===== src/rtl/int_arb.sv =====
// Interrupt arbiter: per-source edge/level capture, I-flag gating and fixed-priority
// selection at instruction boundaries, including the post-reset vector fetch.
module int_arb #(
    parameter int unsigned               NUM_SRC   = 2,
    parameter logic [NUM_SRC-1:0]        EDGE_MASK = 2'b10,
    parameter logic [NUM_SRC-1:0]        NMI_MASK  = 2'b10,
    parameter logic [NUM_SRC*8-1:0]      VEC_TABLE = {8'hFA, 8'hFE},
    parameter logic [7:0]                RST_VEC   = 8'hFC,
    localparam int unsigned              SRC_W     = (NUM_SRC > 1) ? $clog2(NUM_SRC) : 1
) (
    input  logic               clk,
    input  logic               reset,
    input  logic [NUM_SRC-1:0] irq_in,
    input  logic               I,
    input  logic               sync,
    input  logic               rdy,
    output logic               int_req,
    output logic               take,
    output logic [7:0]         vector,
    output logic [SRC_W-1:0]   src_id,
    output logic               rst_pend,
    output logic [NUM_SRC-1:0] pending
);

    logic [NUM_SRC-1:0] in_d;
    logic [NUM_SRC-1:0] edge_q;
    logic [NUM_SRC-1:0] edge_d;
    logic [NUM_SRC-1:0] set_edge;
    logic [NUM_SRC-1:0] elig;
    logic [NUM_SRC-1:0] win_onehot;
    logic [SRC_W-1:0]   win_idx;
    logic [7:0]         win_vec;
    logic               accept;
    logic               src_accept;

    // Edge bits come from the latch, level bits follow the pin directly.
    assign set_edge = irq_in & ~in_d & EDGE_MASK;
    assign pending  = (edge_q & EDGE_MASK) | (irq_in & ~EDGE_MASK);
    assign elig     = pending & (NMI_MASK | {NUM_SRC{~I}});
    assign int_req  = rst_pend | (|elig);
    assign accept   = sync & rdy & int_req;
    assign src_accept = accept & ~rst_pend;

    // Lowest eligible index wins.
    always_comb begin
        win_idx    = '0;
        win_vec    = RST_VEC;
        win_onehot = '0;
        for (int i = NUM_SRC - 1; i >= 0; i--) begin
            if (elig[i]) begin
                win_idx    = SRC_W'(i);
                win_vec    = VEC_TABLE[i*8 +: 8];
                win_onehot = NUM_SRC'(1) << i;
            end
        end
    end

    // A new edge in the accepting cycle re-arms the bit so it is not lost.
    always_comb begin
        edge_d = edge_q;
        if (src_accept) begin
            edge_d = edge_d & ~win_onehot;
        end
        edge_d = (edge_d | set_edge) & EDGE_MASK;
    end

    always_ff @(posedge clk) begin
        in_d <= irq_in;
        if (reset) begin
            edge_q   <= '0;
            take     <= 1'b0;
            vector   <= RST_VEC;
            src_id   <= '0;
            rst_pend <= 1'b1;
        end else begin
            edge_q <= edge_d;
            take   <= accept;
            if (accept) begin
                if (rst_pend) begin
                    vector   <= RST_VEC;
                    src_id   <= '0;
                    rst_pend <= 1'b0;
                end else begin
                    vector <= win_vec;
                    src_id <= win_idx;
                end
            end
        end
    end

endmodule

===== config.mk =====
export PLATFORM = asap7
export DESIGN_NAME = int_arb
export DESIGN_NICKNAME = d
export VERILOG_FILES = /design/src/rtl/int_arb.sv
export SDC_FILE = /design/constraint.sdc
export NUM_CORES = 1
export LEC_CHECK = 0
export BUFFER_PORTS_ARGS = -buffer_cell BUFx2_ASAP7_75t_R
export CORE_AREA = 1 1 5.1 5.3
export CORNER = WC
export CTS_CLUSTER_SIZE = 24
export DETAILED_ROUTE_END_ITERATION = 10
export DIE_AREA = 0 0 6.1 6.3
export PLACE_DENSITY = 0.61
export SKIP_LAST_GASP = 1
export SYNTH_ARGS = -nofsm -noshare
export SYNTH_HDL_FRONTEND = slang
export SYNTH_SLANG_ARGS = --single-unit

===== constraint.sdc =====
# times in ps, capacitances in fF
create_clock -name clk -period 265 [get_ports clk]
set_input_delay 13.25 -clock clk [delete_from_list [all_inputs] [get_ports clk]]
set_output_delay 13.25 -clock clk [all_outputs]
set_load 2 [all_outputs]

Word-level counts from Yosys, hierarchy flattened
Cells that the tools add are included.
{"block": "classes", "n_mux": 9, "n_bitwise": 13, "n_reduce_logical": 1}
{"cell": "8-bit two-way mux", "n": 1}
{"cell": "2-bit AND", "n": 3}
{"cell": "2-bit two-way mux", "n": 3}
{"cell": "3-bit two-way mux", "n": 2}
{"cell": "2-bit NOT", "n": 2}
{"cell": "1-bit AND", "n": 3}
{"cell": "1-bit two-way mux", "n": 3}
{"cell": "1-bit NOT", "n": 2}
{"cell": "2-bit by 1-bit OR with 2-bit output", "n": 1}
{"cell": "2-bit OR", "n": 1}
{"cell": "2-bit OR reduction", "n": 1}
{"cell": "1-bit OR", "n": 1}
{"block": "word_totals", "register_bits": 15, "out_inout_bits": 14, "wordCells": 30}

Logic depth before layout (Yosys ltp)
Gate-level depths: netlist of the first run.
{"block": "logic_depth", "depth_word": 8, "mapped_depth": 4, "mapped_depth_nobuf": 3}

Worst setup path before layout of the first run
OpenSTA, ideal clock, no wires.
{"block": "synth_timing", "kind": "register to register", "from": "register edge_q[1]", "to": "register vector[1]", "setup_ps": 29.9, "arrival_time_ps": 184.8, "slack_ps": 50.2, "stages_incl_launch_ff": 4, "period_less_slack_ps": 214.8, "path_cell_list": "DFFHQNx1 > AND2x2 > OAI21x1 > AND4x2"}
{"block": "synth_between", "elab_chain_len": 5}
{"item": "start: declaration", "line": "26", "source": "logic [NUM_SRC-1:0] edge_q;"}
{"item": "start signal: assignment", "line": "76", "source": "edge_q <= edge_d;"}
{"item": "2-bit by 1-bit OR with 2-bit output *", "line": "38", "source": "assign pending = (edge_q & EDGE_MASK) | (irq_in & ~EDGE_MASK);"}
{"item": "2-bit AND *", "line": "39", "source": "assign elig = pending & (NMI_MASK | {NUM_SRC{~I}});"}
{"item": "3-bit two-way mux / 2-bit OR reduction (equally long branches)", "line": "50, 40"}
{"item": "3-bit two-way mux / 1-bit OR (equally long branches)", "line": "50, 40"}
{"item": "8-bit two-way mux / 1-bit AND (equally long branches)", "line": "79, 41"}
{"item": "end signal: assignment", "line": "84", "source": "vector <= win_vec;"}
{"item": "end: declaration", "line": "19", "source": "output logic [7:0] vector,"}
Mark *: on every way between the ends. The rest lies on a longest branch, timed or not.
A chain may end at the register's enable or synchronous reset.

Final worst setup path of the first run
{"block": "layout_timing", "from": "register rst_pend", "to": "output int_req"}
{"block": "layout_between", "elab_chain_len": 1}
{"item": "start: declaration", "line": "21", "source": "output logic rst_pend,"}
{"item": "start signal: assignment", "line": "74", "source": "rst_pend <= 1'b1;"}
{"item": "start signal: assignment", "line": "82", "source": "rst_pend <= 1'b0;"}
{"item": "1-bit OR", "line": "40", "source": "assign int_req = rst_pend | (|elig);"}
{"item": "end: declaration", "line": "17", "source": "output logic int_req,"}
No other way between the ends.

==> results of run 1 <==
-- power groups by stage --
stage / registers, mW / logic, mW / clock network [mW]
2_1_floorplan: 0.0273 / 0.00849 / 0
3_3_place_gp: 0.0274 / 0.0104 / 0
3_5_place_dp: 0.0274 / 0.0103 / 0
4_1_cts: 0.0266 / 0.0114 / 0.0209
5_1_grt: 0.0267 / 0.0123 / 0.0216
6_report: 0.0266 / 0.0117 / 0.0206
-- cell families (layout without fill, tap and decap cells) --
family / after synthesis / after routing / synth area share, %
AO/OA/AOI/OAI: 8 / 8 / 19.6
buffers and inverters: 17 / 33 / 21.3
other: 2 / 6 / 1.70
flip-flops: 7 / 7 / 39.8
AND/OR/NAND/NOR: 9 / 9 / 17.6
-- final timing paths --
check | endpoint | slack [ps] | cells past startpoint
worst max-delay path | int_req | 8 | 3
worst min-delay path | src_id | 7 | 3
worst max register to register | vector[2] | 17 | 4
worst min register to register | src_id | 84 | 1
-- cells in the final DEF (no fill, tap or decap), drive strengths merged, types with 2 or more instances in the layout --
master and n:
AND2 2, BUF 24, DFFHQN 7, INV 9, NAND2 2, OA21 2
OAI21 2, OR2 4, TIEHI 5
-- sequential cells by signal, indices dropped and copies added (netlist names) --
name / count
in_d: 1
rst_pend: 1
vector: 2
edge_q: 1
take: 1
src_id: 1
-- stage by stage --
step	util (%)	TNS [ps]
finish	44.4	0
global placement	39.9	0
CTS	43.9	0
global route	44.4	-0.511
detailed placement	39.9	0
floorplan	-	0
-- worst reg2reg max path, delay by kind of cell, from the launching register on --
kind	cells	stage delay, ps
buf+inv	2	68
flops	1	91
compound gates	2	83
-- layer usage --
layer	vias up	share of wire (%)	GRT usage (%)	routed length [microns]
M5	0	3.4	1.52	3
M7	-	0	0	0
M4	8	20	4.36	17
M6	0	0	0	0
M3	29	44	5.04	38
M1	158	-	-	-
M2	177	32	5.44	28
-- final cells by class --
| type | instances | area, sq um | area share [%] |
|---|---|---|---|
| Tap cell | 30 | 0.875 | 12.0 |
| Timing Repair Buffer | 20 | 1.47 | 20.2 |
| Clock buffer | 4 | 0.292 | 4.00 |
| Tie cell | 6 | 0.262 | 3.60 |
| Inverter | 9 | 0.437 | 6.00 |
| Multi-Input combinational cell | 17 | 1.91 | 26.2 |
| Sequential cell | 7 | 2.04 | 28.0 |
-- timing repair --
item | in CTS | in global routing
setup buffers | 1 | 1
resized for setup | 0 | 1
pin swaps | 0 | 1
endpoints found under the hold margin | 4 | 0
hold buffers | 4 | 0
endpoints found under the setup margin | 1 | 1
==> flow_metrics.env, run 1 <==
export IMPL_holdWs_ps=6.73
export IMPL_endpoint_kind="output pin"
export IMPL_finalNetCount=71
export IMPL_fin_area_sq_um=7.29
export IMPL_die_x_microns=6.10
export IMPL_clk_pin_slew_worst_paths_ps=23
export IMPL_grt_use_total_pct=3.21
export IMPL_power_uw=58.9
export IMPL_p_leak_nw=80.5
export IMPL_placedCellCount=83
export IMPL_synth_top_area_share_pct=39.8
export IMPL_drc=0
export IMPL_combPwrFrac_pct=19.8
export IMPL_cp_buffers_inverters=1
export IMPL_hp_start="reset"
export IMPL_grt_first_pass_wirelength_microns=148
export IMPL_arrival_ps=244
export IMPL_routedWlPerCell_microns=0.935
export IMPL_drive_gt1_share_pct=60.3
export IMPL_hpwlAfterDp_microns=71.7
export IMPL_crit_chain="OAI21x1 -> OR2x2 -> BUFx3"
export IMPL_synthCells=43
export IMPL_tightest_slew_ps=52.6
export IMPL_synthFlopType="DFFHQNx1"
export IMPL_finalClockSkew_ps=3.36
export IMPL_grt_overflow=0
export IMPL_maxSlewHeadroom_pct=83.6
export IMPL_crit_path_top_delay_cell="DFFHQNx1"
export IMPL_r2r_start="rst_pend"
export IMPL_cp_top_family="flip-flops"
export IMPL_powerDensity_mw_per_mm2=8070
export IMPL_fp_coreArea_sq_um=16.4
export IMPL_cp_max_fo=3
export IMPL_insertion_delay_ps=55
export IMPL_seq_area_frac_synth_pct=39.8
export IMPL_cts_tree="done"
export IMPL_grt_start_max_net_pins=7
export IMPL_crit_required_ps=252
export IMPL_vias=372
export IMPL_first_pass_iters=3
export IMPL_yosys_top_cells_area="DFFHQNx1 40%, BUFx2 9.9%, INVx1 6.0%"
export IMPL_synth_area_sq_um=5.13
export IMPL_crit_type="flop to output pin"
export IMPL_critPathLaunchType="flop"
export IMPL_die_area_sq_um=38.4
export IMPL_globalplace_congestion=0.479
export IMPL_cts_made_buffers=3
export IMPL_clk_root_buffer_cell="BUFx2"
export IMPL_num_rows=15
export IMPL_ys_types=20
export IMPL_yosys_top_cells_count="7 x BUFx2, 7 x DFFHQNx1, 7 x INVx1, 3 x OR2x2"
export IMPL_start_util_pct=31.3
export IMPL_finalMaxSlewViolations=0
export IMPL_htree_levels=1
export IMPL_viasPerCell=4.00
export IMPL_num_antenna_cells=0
export IMPL_yosys_warnings=1
export IMPL_syn_to_final_growth_pct=42.0
export IMPL_clockPowerShare_pct=35.0
export IMPL_max_stage_delay_ps=91
export IMPL_hold_viol=0
export IMPL_drv_cap=0
export IMPL_fin_ws_ps=8.23
export IMPL_drt_total_wl_microns=87
export IMPL_switching_power_uw=15.3
export IMPL_final_antenna_net_count=0
export IMPL_period_share_pct=96.9
export IMPL_status="finished clean"
export IMPL_intPower_uw=43.5
export IMPL_hold_path_class="primary input to flop"
export IMPL_fmax_ghz=3.89
export IMPL_peakVddDrop_uv=1730
export IMPL_fillers=94
export IMPL_finalCriticalPeriod_ps=257
export IMPL_ys_async_sr_fraction_pct=0
export IMPL_first_global_vias=384
export IMPL_finalSetupViolCount=0
export IMPL_p_seq_share_pct=45.2
export IMPL_clock_path_buffers=2
export IMPL_startpoint="rst_pend"
export IMPL_placed_area_sq_um=6.55
export IMPL_syn_mean_instance_area_sq_um=0.119
export IMPL_ios=21
export IMPL_synth_largest_area_cell="DFFHQNx1"
export IMPL_die_h_microns=6.30
export IMPL_pre_cts_slack_ps=46.3
export IMPL_stdcell_count=93
export IMPL_clock_sinks=7
export IMPL_swShare_pct=26.0
export IMPL_drt_iter0_markers=8
export IMPL_ys_ff_latch=7
export IMPL_io_buffers=14
(Power assumes the default switching activity.)
==> run 2: changes to the inputs <==
Settings changed: CELL_PAD_IN_SITES_DETAIL_PLACEMENT from default to 1, CELL_PAD_IN_SITES_GLOBAL_PLACEMENT from default to 2, CORE_AREA 1 1 5.1 5.3 to default, CORE_UTILIZATION from default to 24, DIE_AREA 0 0 6.1 6.3 to default, PLACE_DENSITY 0.61 to 0.77.
==> flow_metrics.env, run 2 (synthesis results as in run 1) <==
export IMPL_hold_depth=3
export IMPL_hp_start="reset"
export IMPL_fmax_ghz=3.89
export IMPL_clock_path_buffers=2
export IMPL_first_pass_iters=2
export IMPL_first_global_vias=398
export IMPL_holdWs_ps=4.35
export IMPL_htree_levels=1
export IMPL_tightest_slew_ps=54.6
export IMPL_rsz0062_at_grt="yes"
export IMPL_grt_start_max_net_pins=7
export IMPL_clock_sinks=7
export IMPL_syn_to_final_growth_pct=44.3
export IMPL_stdcell_count=95
export IMPL_clk_root_buffer_cell="BUFx2"
export IMPL_arrival_ps=243
export IMPL_whs_endpoint="src_id"
export IMPL_final_common_cell="BUFx2"
export IMPL_period_share_pct=96.9
export IMPL_finalCriticalPeriod_ps=257
export IMPL_hpwlAfterDp_microns=78.3
export IMPL_critPathLaunchType="flop"
export IMPL_die_h_microns=6.62
export IMPL_startpoint="rst_pend"
export IMPL_fin_area_sq_um=7.41
export IMPL_placedCellCount=85
export IMPL_finalNetCount=71
export IMPL_powerDensity_mw_per_mm2=8010
export IMPL_largest_register="vector"
export IMPL_num_antenna_cells=0
export IMPL_grt_use_total_pct=3.12
export IMPL_reg2reg_slack_ps=19
export IMPL_crit_required_ps=252
export IMPL_reg2regPathDepth=4
export IMPL_cts_tree="done"
export IMPL_peakVddDrop_uv=2270
export IMPL_final_antenna_net_count=0
export IMPL_hold_viol=0
export IMPL_p_leak_nw=82.3
export IMPL_die_x_microns=6.62
export IMPL_io_buffers=14
export IMPL_start_util_pct=25.9
export IMPL_finalMaxSlewViolations=0
export IMPL_cp_max_fo=3
export IMPL_viasPerCell=3.94
export IMPL_drc=0
export IMPL_drt_iter0_markers=8
export IMPL_ios=21
export IMPL_mostFrequentLayoutCells="23 x BUFx2, 7 x INVx1, 7 x DFFHQNx1"
export IMPL_r2r_end="vector[2]"
export IMPL_insertion_delay_ps=54
export IMPL_power_uw=59.3
export IMPL_largest_reg_flops=2
export IMPL_clk_pin_slew_worst_paths_ps=23
export IMPL_maxSlewHeadroom_pct=82.9
export IMPL_grt_overflow=0
export IMPL_endpoint_kind="output pin"
export IMPL_num_rows=16
export IMPL_fp_coreArea_sq_um=19.8
export IMPL_hold_path_class="primary input to flop"
export IMPL_drt_total_wl_microns=94
export IMPL_finalClockSkew_ps=2.75
export IMPL_status="finished clean"
export IMPL_drive_gt1_share_pct=60.3
export IMPL_grt_first_pass_wirelength_microns=159
export IMPL_vias=374
export IMPL_die_area_sq_um=43.9
export IMPL_globalplace_congestion=0.472
export IMPL_placed_area_sq_um=6.60
export IMPL_r2r_start="rst_pend"
export IMPL_crit_type="flop to output pin"
export IMPL_finalSetupViolCount=0
export IMPL_drv_cap=0
export IMPL_routedWlPerCell_microns=0.989
export IMPL_final_util_pct=37.4
export IMPL_cts_made_buffers=3
-- run 2: worst max-delay path by stage --
stage | endpoint | slack, ps | cells past startpoint
CTS | int_req | 0.2 | 3
global placement | int_req | 47 | 3
floorplan | vector[1] | 50 | 3
global route | int_req | -2 | 3
detailed placement | vector[1] | 43 | 3
finish | int_req | 8 | 3
-- run 2: metal layers --
layer	global-route usage (%)	wire [microns]	share of wire (%)	vias to the layer above
M1	-	-	-	158
M2	5.35	34	36	178
M3	4.27	31	33	26
M4	4.22	16	17	12
M5	2.21	11	12	0
M6	0	0	0	0
M7	0	0	0	-
-- run 2: repair_timing --
item,in CTS,in global routing
pin swaps,0,1
hold endpoints to repair,4,0
endpoints found under the setup margin,1,1
setup buffers,1,1
gates resized for setup,0,2
hold buffers,4,0
-- run 2: cell type report --
cell class,instances,area (sq um)
Multi-Input combinational cell,17,1.91
Sequential cell,7,2.04
Inverter,9,0.437
Timing Repair Buffer,20,1.53
Clock buffer,4,0.292
Fill cell,138,12.4
Tie cell,6,0.262
Tap cell,32,0.933
-- run 2: power breakdown --
group | internal [mW] | switching [mW]
clock | 0.0118 | 0.00895
combinational | 0.00602 | 0.00581
sequential | 0.0259 | 0.000741
-- run 2: through the flow --
step | setup TNS (ps) | setup WS (ps)
2_1_floorplan | 0 | 50.2
4_1_cts | 0 | 0.233
3_5_place_dp | 0 | 43.4
3_3_place_gp | 0 | 46.6
6_report | 0 | 8.26
5_1_grt | -2.35 | -2.35
-- run 2: worst max-delay path, cell delays in order, from the launching register on --
cell      delay, ps
DFFHQNx1         92
OAI21x1          28
OR2x2            41
BUFx6f           27
==> run 3: changes to the inputs <==
Settings changed: PLACE_DENSITY 0.77 to 0.8.
==> flow_metrics.env, run 3 (synthesis results as in run 1) <==
export IMPL_status="finished clean"
export IMPL_finalSetupViolCount=0
export IMPL_crit_type="flop to output pin"
export IMPL_peakVddDrop_uv=2230
export IMPL_num_antenna_cells=0
export IMPL_largest_register="vector"
export IMPL_drt_iter0_markers=4
export IMPL_grt_first_pass_wirelength_microns=149
export IMPL_rsz0062_at_grt="no"
export IMPL_power_uw=58.9
export IMPL_crit_required_ps=252
export IMPL_drc=0
export IMPL_fmax_ghz=3.95
export IMPL_fp_coreArea_sq_um=19.8
export IMPL_maxSlewHeadroom_pct=84.3
export IMPL_arrival_ps=240
export IMPL_wl_m3_microns=39
export IMPL_first_pass_iters=2
export IMPL_finalMaxSlewViolations=0
export IMPL_cp_buffers_inverters=1
export IMPL_switching_power_uw=15.2
export IMPL_drv_cap=0
export IMPL_die_area_sq_um=43.9
export IMPL_wl_m4_microns=16
export IMPL_die_x_microns=6.62
export IMPL_finalClockSkew_ps=2.71
export IMPL_grt_start_max_net_pins=7
export IMPL_hp_start="reset"
export IMPL_ios=21
export IMPL_cp_max_fo=2
export IMPL_htree_levels=1
export IMPL_p_leak_nw=81.4
export IMPL_tightest_slew_ps=50.3
export IMPL_final_util_pct=37.4
export IMPL_viasPerCell=3.94
export IMPL_top_layer_used="M5"
export IMPL_routedWlPerCell_microns=0.979
export IMPL_intPower_uw=43.6
export IMPL_cts_made_buffers=3
export IMPL_startpoint="rst_pend"
export IMPL_hold_viol=0
export IMPL_cts_tree="done"
export IMPL_combPwrFrac_pct=20.1
export IMPL_syn_to_final_growth_pct=44.3
export IMPL_tns_ps=0
export IMPL_swShare_pct=25.8
export IMPL_mostFrequentLayoutCells="25 x BUFx2, 7 x INVx1, 7 x DFFHQNx1"
export IMPL_drt_total_wl_microns=94
export IMPL_grt_use_total_pct=2.92
export IMPL_powerDensity_mw_per_mm2=7950
export IMPL_crit_chain="OAI21x1 -> OR2x2 -> BUFx2"
export IMPL_max_stage_delay_ps=87
export IMPL_crit_path_top_delay_cell="DFFHQNx1"
export IMPL_hpwlAfterDp_microns=74.8
export IMPL_grt_overflow=0
export IMPL_drive_gt1_share_pct=60.9
export IMPL_clk_root_buffer_cell="BUFx2"
export IMPL_clock_path_buffers=2
export IMPL_insertion_delay_ps=54
export IMPL_finalNetCount=72
export IMPL_first_global_vias=388
export IMPL_largest_reg_flops=2
export IMPL_r2r_start="rst_pend"
export IMPL_clk_pin_slew_worst_paths_ps=22
export IMPL_clock_sinks=7
export IMPL_vias=378
export IMPL_critPathLaunchType="flop"
export IMPL_start_util_pct=25.9
export IMPL_hold_path_class="primary input to flop"
export IMPL_final_antenna_net_count=0
export IMPL_period_share_pct=95.5
export IMPL_drt_m2_wl_microns=30
export IMPL_finalCriticalPeriod_ps=253
export IMPL_endpoint_kind="output pin"
export IMPL_die_h_microns=6.62
export IMPL_num_rows=16
export IMPL_p_seq_share_pct=45.1
export IMPL_cp_top_family="flip-flops"
export IMPL_clockPowerShare_pct=34.7
export IMPL_final_common_cell="BUFx2"
export IMPL_io_buffers=14
export IMPL_globalplace_congestion=0.462
run 3: cell count changes in the layout (fill, tap and decap cells not counted):
cell,change
BUFx2,+2
BUFx6f,-1
run 3: final cells by class:
cell class	count	area, sq um
Fill cell	143	12.4
Sequential cell	7	2.04
Multi-Input combinational cell	17	1.91
Timing Repair Buffer	21	1.53
Tap cell	32	0.933
Inverter	9	0.437
Clock buffer	4	0.292
Tie cell	6	0.262
run 3: final timing paths:
check                    to  slack [ps]  cells past startpoint
setup / recovery    int_req          12                      3
hold / removal       src_id           5                      3
setup reg to reg  vector[2]          26                      4
hold reg to reg      src_id          84                      1
run 3: timing repair:
action / 4_1_cts / 5_1_grt
setup buffers: 2 / 1
hold endpoints to repair: 3 / 1
resized for setup: 0 / 0
setup endpoints to repair: 1 / 1
hold buffers: 3 / 1
run 3: power by group through the flow:
stage	clock [mW]	sequential, mW	combinational, mW
after floorplan	0	0.0273	0.00849
after global placement	0	0.0274	0.0104
after detailed placement	0	0.0274	0.0104
after CTS	0.0209	0.0266	0.0115
after global routing	0.0223	0.0266	0.0126
final	0.0204	0.0266	0.0119
run 3: stage by stage:
stage | setup WS (ps) | std cells | hold slack, ps | cell area, sq um
floorplan | 50.2 | 47 | -2.77 | 5.31
global placement | 48.1 | 85 | 23.7 | 6.60
detailed placement | 43.7 | 85 | 23.9 | 6.60
CTS | 8.88 | 94 | 0.226 | 7.26
global route | 0.0305 | 96 | 4.62 | 7.41
finish | 11.8 | 96 | 5.31 | 7.41
run 3: worst min-delay path: cells and delay by family:
family	cells	cell delay, ps
buffers and inverters	2	48
AO/OA/AOI/OAI	1	18
run 3: layer usage:
metal  up-vias  global-route usage (%)
M1         160                       -
M2         174                    4.56
M3          30                    4.72
M4          14                    3.53
M5           0                    2.01
M6           0                       0
M7           -                       0
